File: config.mk
export PLATFORM = ihp-sg13g2
export DESIGN_NAME = ram_port_arbiter
export DESIGN_NICKNAME = d
export VERILOG_FILES = /design/src/rtl/ram_arb_pkg.sv /design/src/rtl/ram_port_arbiter_rr_arb2.sv /design/src/rtl/ram_port_arbiter.sv
export SDC_FILE = /design/constraint.sdc
export NUM_CORES = 1
export LEC_CHECK = 0
export BUFFER_PORTS_ARGS = -buffer_cell sg13g2_buf_2
export CAP_MARGIN = 20
export CORE_MARGIN = 25
export CORE_UTILIZATION = 38
export DETAILED_ROUTE_END_ITERATION = 8
export GPL_TIMING_DRIVEN = 0
export PLACE_DENSITY_LB_ADDON = 0.25
export SLEW_MARGIN = 10
export SYNTH_ARGS = -nofsm -noshare
export SYNTH_HDL_FRONTEND = slang
export SYNTH_SLANG_ARGS = --single-unit
File: constraint.sdc
create_clock -name clk -period 1.21 [get_ports clk]
set_input_delay 0.121 -clock clk [delete_from_list [all_inputs] [get_ports clk]]
set_output_delay 0.121 -clock clk [all_outputs]
set_load 0.02 [all_outputs]
File: src/rtl/ram_arb_pkg.sv
// Shared types and defaults for the RAM port arbiter and its round-robin core.
// Optional lock/hold support is enabled with RAM_ARB_LOCK_EN.
package ram_arb_pkg;

   localparam int unsigned DefAddrW   = 13;
   localparam int unsigned DefDataW   = 32;
   localparam int unsigned DefMaxHold = 4;
   localparam int unsigned HoldCntW   = 4;

   typedef enum logic {
      GNT_M0 = 1'b0,
      GNT_M1 = 1'b1
   } grant_e;

   // Request bundle as presented to the RAM at default widths.
   typedef struct packed {
      logic [DefAddrW-1:0]   addr;
      logic [DefDataW/8-1:0] be;
      logic [DefDataW-1:0]   wdata;
      logic                  write;
   } ram_req_t;

endpackage

File: src/rtl/ram_port_arbiter_rr_arb2.sv
// Two-way round-robin grant with last-grant memory; reusable for any shared slave.
// With RAM_ARB_LOCK_EN a locked requester may keep the grant up to MAX_HOLD cycles.
module rr_arb2
   import ram_arb_pkg::*;
#(
`ifdef RAM_ARB_LOCK_EN
   parameter int unsigned MAX_HOLD = DefMaxHold,
`endif
   parameter int unsigned NUM_REQ = 2
) (
   input  logic               clk_i,
   input  logic               rst_i,
   input  logic [NUM_REQ-1:0] req_i,
`ifdef RAM_ARB_LOCK_EN
   input  logic [NUM_REQ-1:0] lock_i,
`endif
   output logic               gnt_valid_o,
   output grant_e             gnt_o
);

   grant_e last_q, last_d;

`ifdef RAM_ARB_LOCK_EN
   localparam logic [HoldCntW-1:0] HoldMax = HoldCntW'(MAX_HOLD - 1);

   logic [HoldCntW-1:0] hold_cnt_q, hold_cnt_d;
   logic                keep_last;

   always_comb begin
      keep_last = lock_i[last_q] && (hold_cnt_q < HoldMax);
   end
`endif

   always_comb begin
      gnt_valid_o = 1'b0;
      gnt_o       = GNT_M0;
      if (req_i[0] && req_i[1]) begin
         gnt_valid_o = 1'b1;
         gnt_o       = (last_q == GNT_M0) ? GNT_M1 : GNT_M0;
`ifdef RAM_ARB_LOCK_EN
         if (keep_last) begin
            gnt_o = last_q;
         end
`endif
      end else if (req_i[0]) begin
         gnt_valid_o = 1'b1;
         gnt_o       = GNT_M0;
      end else if (req_i[1]) begin
         gnt_valid_o = 1'b1;
         gnt_o       = GNT_M1;
      end
   end

   always_comb begin
      last_d = gnt_valid_o ? gnt_o : last_q;
   end

`ifdef RAM_ARB_LOCK_EN
   // Saturate at HoldMax so an uncontested locked run still yields on the next contest.
   always_comb begin
      hold_cnt_d = hold_cnt_q;
      if (gnt_valid_o) begin
         if ((gnt_o == last_q) && lock_i[gnt_o]) begin
            hold_cnt_d = (hold_cnt_q < HoldMax) ? hold_cnt_q + 1'b1 : hold_cnt_q;
         end else begin
            hold_cnt_d = '0;
         end
      end
   end
`endif

   always_ff @(posedge clk_i or posedge rst_i) begin
      if (rst_i) begin
         last_q     <= GNT_M1;
`ifdef RAM_ARB_LOCK_EN
         hold_cnt_q <= '0;
`endif
      end else begin
         last_q     <= last_d;
`ifdef RAM_ARB_LOCK_EN
         hold_cnt_q <= hold_cnt_d;
`endif
      end
   end

endmodule

File: src/rtl/ram_port_arbiter.sv
// Shares one single-port RAM between two Avalon-MM masters with round-robin grant
// and a one-cycle tagged read return. RAM_ARB_LOCK_EN adds m0_lock/m1_lock hold support.
module ram_port_arbiter
   import ram_arb_pkg::*;
#(
   parameter int unsigned ADDR_W = DefAddrW,
`ifdef RAM_ARB_LOCK_EN
   parameter int unsigned MAX_HOLD = DefMaxHold,
`endif
   parameter int unsigned DATA_W = DefDataW
) (
   input  logic                  clk,
   input  logic                  reset,

   input  logic [ADDR_W-1:0]     m0_address,
   input  logic [DATA_W/8-1:0]   m0_byteenable,
   input  logic                  m0_read,
   input  logic                  m0_write,
   input  logic [DATA_W-1:0]     m0_writedata,
   output logic                  m0_waitrequest,
   output logic [DATA_W-1:0]     m0_readdata,
   output logic                  m0_readdatavalid,
`ifdef RAM_ARB_LOCK_EN
   input  logic                  m0_lock,
`endif

   input  logic [ADDR_W-1:0]     m1_address,
   input  logic [DATA_W/8-1:0]   m1_byteenable,
   input  logic                  m1_read,
   input  logic                  m1_write,
   input  logic [DATA_W-1:0]     m1_writedata,
   output logic                  m1_waitrequest,
   output logic [DATA_W-1:0]     m1_readdata,
   output logic                  m1_readdatavalid,
`ifdef RAM_ARB_LOCK_EN
   input  logic                  m1_lock,
`endif

   output logic [ADDR_W-1:0]     ram_address,
   output logic [DATA_W/8-1:0]   ram_byteenable,
   output logic                  ram_chipselect,
   output logic                  ram_write,
   output logic [DATA_W-1:0]     ram_writedata,
   output logic                  ram_clken,
   input  logic [DATA_W-1:0]     ram_readdata
);

   localparam int unsigned BeW = DATA_W / 8;

   typedef struct packed {
      logic [ADDR_W-1:0] addr;
      logic [BeW-1:0]    be;
      logic [DATA_W-1:0] wdata;
      logic              write;
   } req_bundle_t;

   logic        req0, req1;
   logic [1:0]  arb_req;
   logic        gnt_valid;
   grant_e      gnt;
   logic        rd_accept;

   req_bundle_t m0_bundle, m1_bundle, sel_bundle;
   req_bundle_t last_q, last_d;
   logic        rd_pend_q, rd_pend_d;
   grant_e      rd_tag_q, rd_tag_d;

   always_comb begin
      req0    = m0_read | m0_write;
      req1    = m1_read | m1_write;
      arb_req = reset ? 2'b00 : {req1, req0};
   end

   rr_arb2 #(
`ifdef RAM_ARB_LOCK_EN
      .MAX_HOLD    (MAX_HOLD),
`endif
      .NUM_REQ     (2)
   ) u_rr_arb2 (
      .clk_i       (clk),
      .rst_i       (reset),
      .req_i       (arb_req),
`ifdef RAM_ARB_LOCK_EN
      .lock_i      ({m1_lock, m0_lock}),
`endif
      .gnt_valid_o (gnt_valid),
      .gnt_o       (gnt)
   );

   // A simultaneous read+write is treated as a write: no read return is scheduled.
   always_comb begin
      m0_bundle  = '{addr: m0_address, be: m0_byteenable, wdata: m0_writedata, write: m0_write};
      m1_bundle  = '{addr: m1_address, be: m1_byteenable, wdata: m1_writedata, write: m1_write};
      sel_bundle = (gnt == GNT_M1) ? m1_bundle : m0_bundle;
      rd_accept  = gnt_valid & ~sel_bundle.write;
      last_d     = gnt_valid ? sel_bundle : last_q;
      rd_pend_d  = rd_accept;
      rd_tag_d   = rd_accept ? gnt : rd_tag_q;
   end

   always_ff @(posedge clk or posedge reset) begin
      if (reset) begin
         last_q    <= '0;
         rd_pend_q <= 1'b0;
         rd_tag_q  <= GNT_M0;
      end else begin
         last_q    <= last_d;
         rd_pend_q <= rd_pend_d;
         rd_tag_q  <= rd_tag_d;
      end
   end

   // Address/data hold the last granted values while the RAM is idle.
   always_comb begin
      ram_address    = gnt_valid ? sel_bundle.addr  : last_q.addr;
      ram_byteenable = gnt_valid ? sel_bundle.be    : last_q.be;
      ram_writedata  = gnt_valid ? sel_bundle.wdata : last_q.wdata;
      ram_chipselect = gnt_valid;
      ram_write      = gnt_valid & sel_bundle.write;
      ram_clken      = 1'b1;
   end

   always_comb begin
      m0_waitrequest   = reset | (req0 & ~(gnt_valid & (gnt == GNT_M0)));
      m1_waitrequest   = reset | (req1 & ~(gnt_valid & (gnt == GNT_M1)));
      m0_readdatavalid = rd_pend_q & (rd_tag_q == GNT_M0);
      m1_readdatavalid = rd_pend_q & (rd_tag_q == GNT_M1);
      m0_readdata      = ram_readdata;
      m1_readdata      = ram_readdata;
   end

endmodule
==> results of run 1 <==
cell families (layout without fill, tap and decap cells):
kind of cell	count (synthesis)	after routing
AND/OR/NAND/NOR	9	9
other	1	1
flip-flops	52	52
buffers and inverters	80	371
multiplexers	99	99
AO/OA/AOI/OAI	12	12
cells in the final DEF, fill, tap and decap left out, drive strengths merged:
cell type	count
nand3	1
and2	1
buf	363
or2	1
inv	8
a221oi	1
nand2	1
mux2	99
o21ai	7
nand2b	2
tiehi	1
dfrbpq	52
nor2b	1
nor2	2
a21o	1
a21oi	3
critical path, delay by kind of cell, from the launching register on:
kind | cells | cell delay [ps]
AOI/OAI and AO/OA | 1 | 180
buffers and inverters | 5 | 430
DFF | 1 | 210
muxes | 2 | 310
layout make-up:
cell class / instances / share of cell area, %
clock inverter: 4 / 0.253
multi-input combinational: 120 / 23.3
buffer: 76 / 8.81
timing repair buffer: 278 / 36.1
inverter: 4 / 0.337
sequential: 52 / 29.6
tie: 1 / 0.0843
clock buffer: 9 / 1.52
per-stage QoR:
stage | util, % | area (sq um) | TNS [ps] | std cells | hold slack, ps
5_1_grt | 64.6 | 8610 | -18800 | 544 | 76.7
6_report | 64.6 | 8610 | -12890 | 544 | 95.3
3_3_place_gp | 55.0 | 7340 | -3670 | 475 | 307
4_1_cts | 62.7 | 8370 | -14550 | 532 | 74.1
2_1_floorplan | - | 5330 | 0 | 253 | 189
3_5_place_dp | 56.1 | 7480 | -23910 | 494 | 311
layer usage:
| layer | up-vias | GRT usage, % | part of all wire [%] |
|---|---|---|---|
| Metal5 | - | 0 | 0 |
| Metal4 | 0 | 0.126 | 0.81 |
| Metal3 | 16 | 14.7 | 52 |
| Metal1 | 1431 | - | - |
| Metal2 | 1126 | 16.8 | 48 |
power groups by stage:
stage | Sequential [mW] | Clock (mW) | Combinational, mW
6_report | 2.67 | 0.658 | 1.70
5_1_grt | 2.68 | 0.737 | 1.81
4_1_cts | 2.67 | 0.675 | 1.61
3_5_place_dp | 2.70 | 0 | 1.30
3_3_place_gp | 2.69 | 0 | 1.26
2_1_floorplan | 2.68 | 0 | 0.781
cell usage after synthesis:
cell type,number
mux2_1,99
inv_1,4
a21o_1,1
nand2b_1,2
buf_8,1
buf_1,70
tiehi,1
nor2_1,2
or2_1,1
nand2_1,1
nand3_1,1
a221oi_1,1
a21oi_1,3
and2_1,1
nor2b_1,1
buf_16,5
o21ai_1,7
dfrbpq_1,52
repair_timing:
action | 4_1_cts | 5_1_grt
setup buffers | 25 | 20
gates resized for setup | 47 | 19
hold buffers | 0 | 0
pin swaps | 1 | 1
endpoints found under the setup margin | 89 | 71
registers in the layout, summed over array words and instances, names as in the netlist:
name,count
last_q,49
u_rr_arb2.last_q,1
rd_pend_q,1
rd_tag_q,1
worst paths after layout:
path                                              start                      endpoint  depth (start not counted)
max in group asynchronous                         reset        last_q[27]$_DFFE_PP0P_                          5
max reg2reg                u_rr_arb2.last_q$_DFFE_PP1P_        last_q[27]$_DFFE_PP0P_                          9
min                                               reset  u_rr_arb2.last_q$_DFFE_PP1P_                          2
min reg2reg                       last_q[9]$_DFFE_PP0P_         last_q[9]$_DFFE_PP0P_                          1
max                        u_rr_arb2.last_q$_DFFE_PP1P_              ram_writedata[1]                          8
min in group asynchronous                         reset           rd_pend_q$_DFF_PP0_                          3
==> impl_results.md, run 1 <==
* Yosys reg bits at 52
* Worst Setup End Kind: output pin
* Worst min path class: in2reg
* Crit-path max cell delay at 210 ps
* Clock power share at 13.1%
* PD cells at 584 nW/um^2
* Nets@finish at 678
* Die Width at 168 um
* Cells after Synth at 253
* Post-synthesis compound-gate area fraction at 2.21%
* Metal4 WL post-DR at 139 um
* GR Overflow Total at 0
* Synthesized Nets at 389
* Final Setup Violations at 67
* Sw Ratio at 22.2%
* Post-DP HPWL at 14600 um
* Total Routing Usage GR at 7.87%
* Routability cong. at 0.645
* Total Power at 5.03 mW
* Static Leak at 385 nW
* Min Tclk post-route at 1490 ps
* Pre-CTS setup slack at -365 ps
* Clk_skew at 5.09 ps
* Post-DRT Antenna Nets at 0
* Synth top area share at 47.8%
* Status: complete, but fails checks
* Crit path required time at 1090 ps
* Die Area at 28400 sq um
* 1st-pass router iterations at 4
* Net load switching power at 1.12 mW
* CTS Buffer Depth at 2
* Failing checks: setup timing
* Simple-gate share of the synthesized area at 1.43%
* # diodes at 0
* TritonCTS clock tree: built
* Root buffer cell: buf_4
* Routed WL at 17200 um
* Post-synthesis sequential area ratio at 47.8%
* CORE AREA at 13300 sq um
* CP max FO at 8
* Pint at 3.91 mW
* Number of slew-limit violations in the final report at 0
* Filler Cell Count at 643
* Max Fclk at 0.671 GHz
* FP Rows at 30
* Critical path's slowest cell: dfrbpq_2
* Flop2flop setup slack at -70 ps
* XOR/XNOR share of the synthesized area at 0%
* Clk sinks at 52
* Critical path data arrival time at 1370 ps
* First-pass GRT wire length at 23800 um
* Layout cell share with drive strength beyond 1 at 46.9%
* WL/cell at 31.7 um
* Tightest Pin Transition at 252 ps
* Pins over their fanout limit at 0
* Initial drt markers at 97
* Metal3 wire length at 8890 um
* WS Path Type: reg2out
* Mapped Avg Cell Area at 21.0 sq um
* Storage element area at 2550 sq um
* Vias at 2573
* Metal2 Wirelength at 8200 um
* Tap cells at 0
* Fin. Hold Viols at 0
* Ranking of synthesized cells by area: dfrbpq_1 (48%), mux2_1 (34%), buf_1 (9.5%)
* DRC viols at 0
* Largest net degree at the start of global routing at 9
* RSZ-0062 raised after global routing: true
* Comb power frac at 33.9%
* H-tree depth at 3
* CTS clk-pin slew, worst paths at 50 ps
* CP Launch Type: register
* Critical path, cell by cell: inv_4 -> a221oi_1 -> buf_8 -> buf_16 -> buf_16 -> mux2_1 -> mux2_1 -> buf_8
* Area of the multi-input gates at 2000 sq um
* Final period util at 123%
* Clock latency on the worst-skew pair at 230 ps
* # IOs at 256
* Slew margin rel. at 89.9%
* Clock buffer count from CTS at 9
* Via density per instance at 4.73
* Setup slack after layout at -280 ps
* Yosys top cell by area: dfrbpq_1
* Yosys warning total at 1
* Synth cell types at 18
* Largest family of logic cells by synthesized area: multiplexers
* Peak supply drop at 6370 uV
* Seq pwr share at 53.1%
* Initial Util at 39.9%
* PortBufs at 222
* Multiplexer share of the synthesized area at 33.7%
* Initial antenna violation count at 0
* Synth Cell Area at 5330 sq um
* Max-Cap Viols at 0
* Die Y at 168 um
* Area grow syn2layout at 61.7%
* Vias in the first global route at 2997
Power figures use the tool's default switching activity.
==> inputs of run 2 (changes only) <==
- CORE_UTILIZATION: 38 -> 42
- clock period: 1.21 -> 1.6 ns (I/O delays scaled with it)
==> run 2 against run 1 <==
The flow now finishes without violations. Sequential share of layout area is 0.30 points higher. Flip-flop and latch count stayed put. Die area is 6.7% lower. Total power is 25% lower. Clock skew is 3.1 ps higher. Clock power is 26% lower. Final cell count is 0.92% lower. Combinational power is 25% lower. Critical path type unchanged.
==> impl_results.md, run 2 (same netlist as run 1, synthesis figures left out) <==
* Status: completed
* Largest Register: last_q
* Final period util at 99.1%
* Routed WL at 17400 um (+1.1%)
* CP max FO at 8 (unchanged)
* Vias at 2611 (+1.5%)
* Clock latency on the worst-skew pair at 240 ps (about the same)
* CORE AREA at 12300 sq um (-8.1%)
* Final Setup Violations at 0 (-100%)
* CTS clk-pin slew, worst paths at 50 ps (about the same)
* R2R Path Start: u_rr_arb2.last_q$_DFFE_PP1P_
* Worst min path class: in2reg
* Via density per instance at 4.84 (+2.4%)
* Core Util, Final at 69.5% (+5.0 points)
* CP Launch Type: register
* Slew margin rel. at 89.8% (-0.17 points)
* Crit path from: u_rr_arb2.last_q$_DFFE_PP1P_
* Max Fclk at 0.631 GHz
* Clock buffer count from CTS at 9 (unchanged)
* Peak supply drop at 4390 uV (-31%)
* Pre-CTS setup slack at -96.1 ps (+269 ps)
* Layout cell share with drive strength beyond 1 at 46.4% (-0.49 points)
* Largest net degree at the start of global routing at 9 (unchanged)
* H-tree depth at 3 (unchanged)
* Cells after DPL at 494 (unchanged)
* Min Tclk post-route at 1590 ps
* Die Y at 163 um (-3.4%)
* # diodes at 0 (unchanged)
* # IOs at 256 (unchanged)
* Post-route design area at 8530 sq um (-0.99%)
* Tap cells at 0 (unchanged)
* Setup slack after layout at 14.9 ps (+295 ps)
* Initial drt markers at 168 (+73%)
* Critical path data arrival time at 1430 ps (+60 ps)
* Pins over their fanout limit at 0 (unchanged)
* TritonCTS clock tree: built
* WL/cell at 32.3 um (+2.0%)
* Total Routing Usage GR at 8.39% (+0.52 points)
* Max reg flops at 49 (unchanged)
* PortBufs at 222 (unchanged)
* Crit path required time at 1440 ps (+350 ps)
* RSZ-0062 raised after global routing: true
* Global Route Metal4 Usage at 0% (-0.13 points)
* Clk sinks at 52 (unchanged)
* GR Overflow Total at 0 (unchanged)
* DRC viols at 0 (unchanged)
* Min-Delay Startpoint: reset
* Vias in the first global route at 2930 (-2.2%)
* Metal3 Use GR at 15.6% (+0.92 points)
* Initial Util at 43.4% (+3.5 points)
* Routability cong. at 0.626 (-2.9%)
* Tightest Pin Transition at 256 ps (+4.25 ps)
* Area grow syn2layout at 60.1%
* Global routing's busiest layer: Metal2
* WS Path Type: reg2out
* Number of slew-limit violations in the final report at 0 (unchanged)
* CTS Buffer Depth at 2 (unchanged)
* First-pass GRT wire length at 23400 um (-1.7%)
* Most frequent cells in the layout: buf_2 (194), buf_1 (112), mux2_1 (97), dfrbpq_1 (51), buf_8 (32)
* Metal2 Resource Use GR at 18.1% (+1.3 points)
* Initial antenna violation count at 0 (unchanged)
* Worst Setup End Kind: output pin
* Post-DRT Antenna Nets at 0 (unchanged)
* FP Rows at 29 (-3.3%)
* Most common cell after layout, fill and taps aside: buf_2
* Root buffer cell: buf_4
* Clk_skew at 8.21 ps (+3.12 ps)
* Die Width at 163 um (-3.4%)
* Post-place instance area at 7480 sq um (about the same)
* Max-Cap Viols at 0 (unchanged)
* Non-filler cells, final at 539 (-0.92%)
* 1st-pass router iterations at 4 (unchanged)
* PD cells at 443 nW/um^2 (-24%)
* Post-DP HPWL at 14800 um (+0.86%)
* Static Leak at 321 nW (-17%)
* Fin. Hold Viols at 0 (unchanged)
* Nets@finish at 673 (-0.74%)
* Die Area at 26400 sq um (-6.7%)
## run 2: cell types whose count changed in the layout (fill, tap and decap cells not counted), sizes merged
cell / before / now
buf: 363 / 358
## run 2: critical path, cell delays in order (launching register included)
cell and delay (ps):
dfrbpq_2 210, inv_4 30, a221oi_1 200, buf_8 170
buf_16 80, buf_16 70, mux2_1 160, mux2_1 160
buf_8 100
## run 2: through the flow
stage	setup TNS, ps	hold slack [ps]	total power, mW
2_1_floorplan	0	228	2.62
3_3_place_gp	-7210	310	2.99
3_5_place_dp	-2050	310	3.02
4_1_cts	0	97.5	3.59
5_1_grt	-1760	94.9	3.93
6_report	0	106	3.77
## run 2: final timing paths
kind	cells past startpoint	end	slack [ps]
setup / recovery	8	ram_writedata[28]	10
hold / removal	2	rd_pend_q$_DFF_PP0_	110
setup reg to reg	9	last_q[13]$_DFFE_PP0P_	270
hold reg to reg	1	last_q[3]$_DFFE_PP0P_	320
max in group asynchronous	5	last_q[20]$_DFFE_PP0P_	770
min in group asynchronous	4	u_rr_arb2.last_q$_DFFE_PP1P_	480
## run 2: where the power goes
group | switching [mW] | total, mW | internal [mW]
Sequential | 0.0391 | 2.02 | 1.98
Combinational | 0.528 | 1.27 | 0.741
Clock | 0.269 | 0.484 | 0.215
Total | 0.836 | 3.77 | 2.94
## run 2: what timing repair did
| action | 4_1_cts | 5_1_grt |
|---|---|---|
| resized for setup | 24 | 32 |
| pin swaps | 1 | 1 |
| hold buffers | 0 | 0 |
| setup endpoints to repair | 40 | 42 |
| setup buffers | 8 | 24 |
## run 2: area by class of cell
cell class / instances / area [sq um]
buffer: 76 / 758
clock buffer: 9 / 131
clock inverter: 4 / 21.8
fill: 560 / 3730
inverter: 4 / 27.2
multi-input combinational: 120 / 1990
sequential: 52 / 2550
tie: 1 / 7.26
timing repair buffer: 273 / 3040
## run 2: routing by layer
layer | part of all wire, % | wire length, um
Metal2 | 48 | 8430
Metal3 | 51 | 8960
Metal4 | 0.11 | 20
Metal5 | 0 | 0
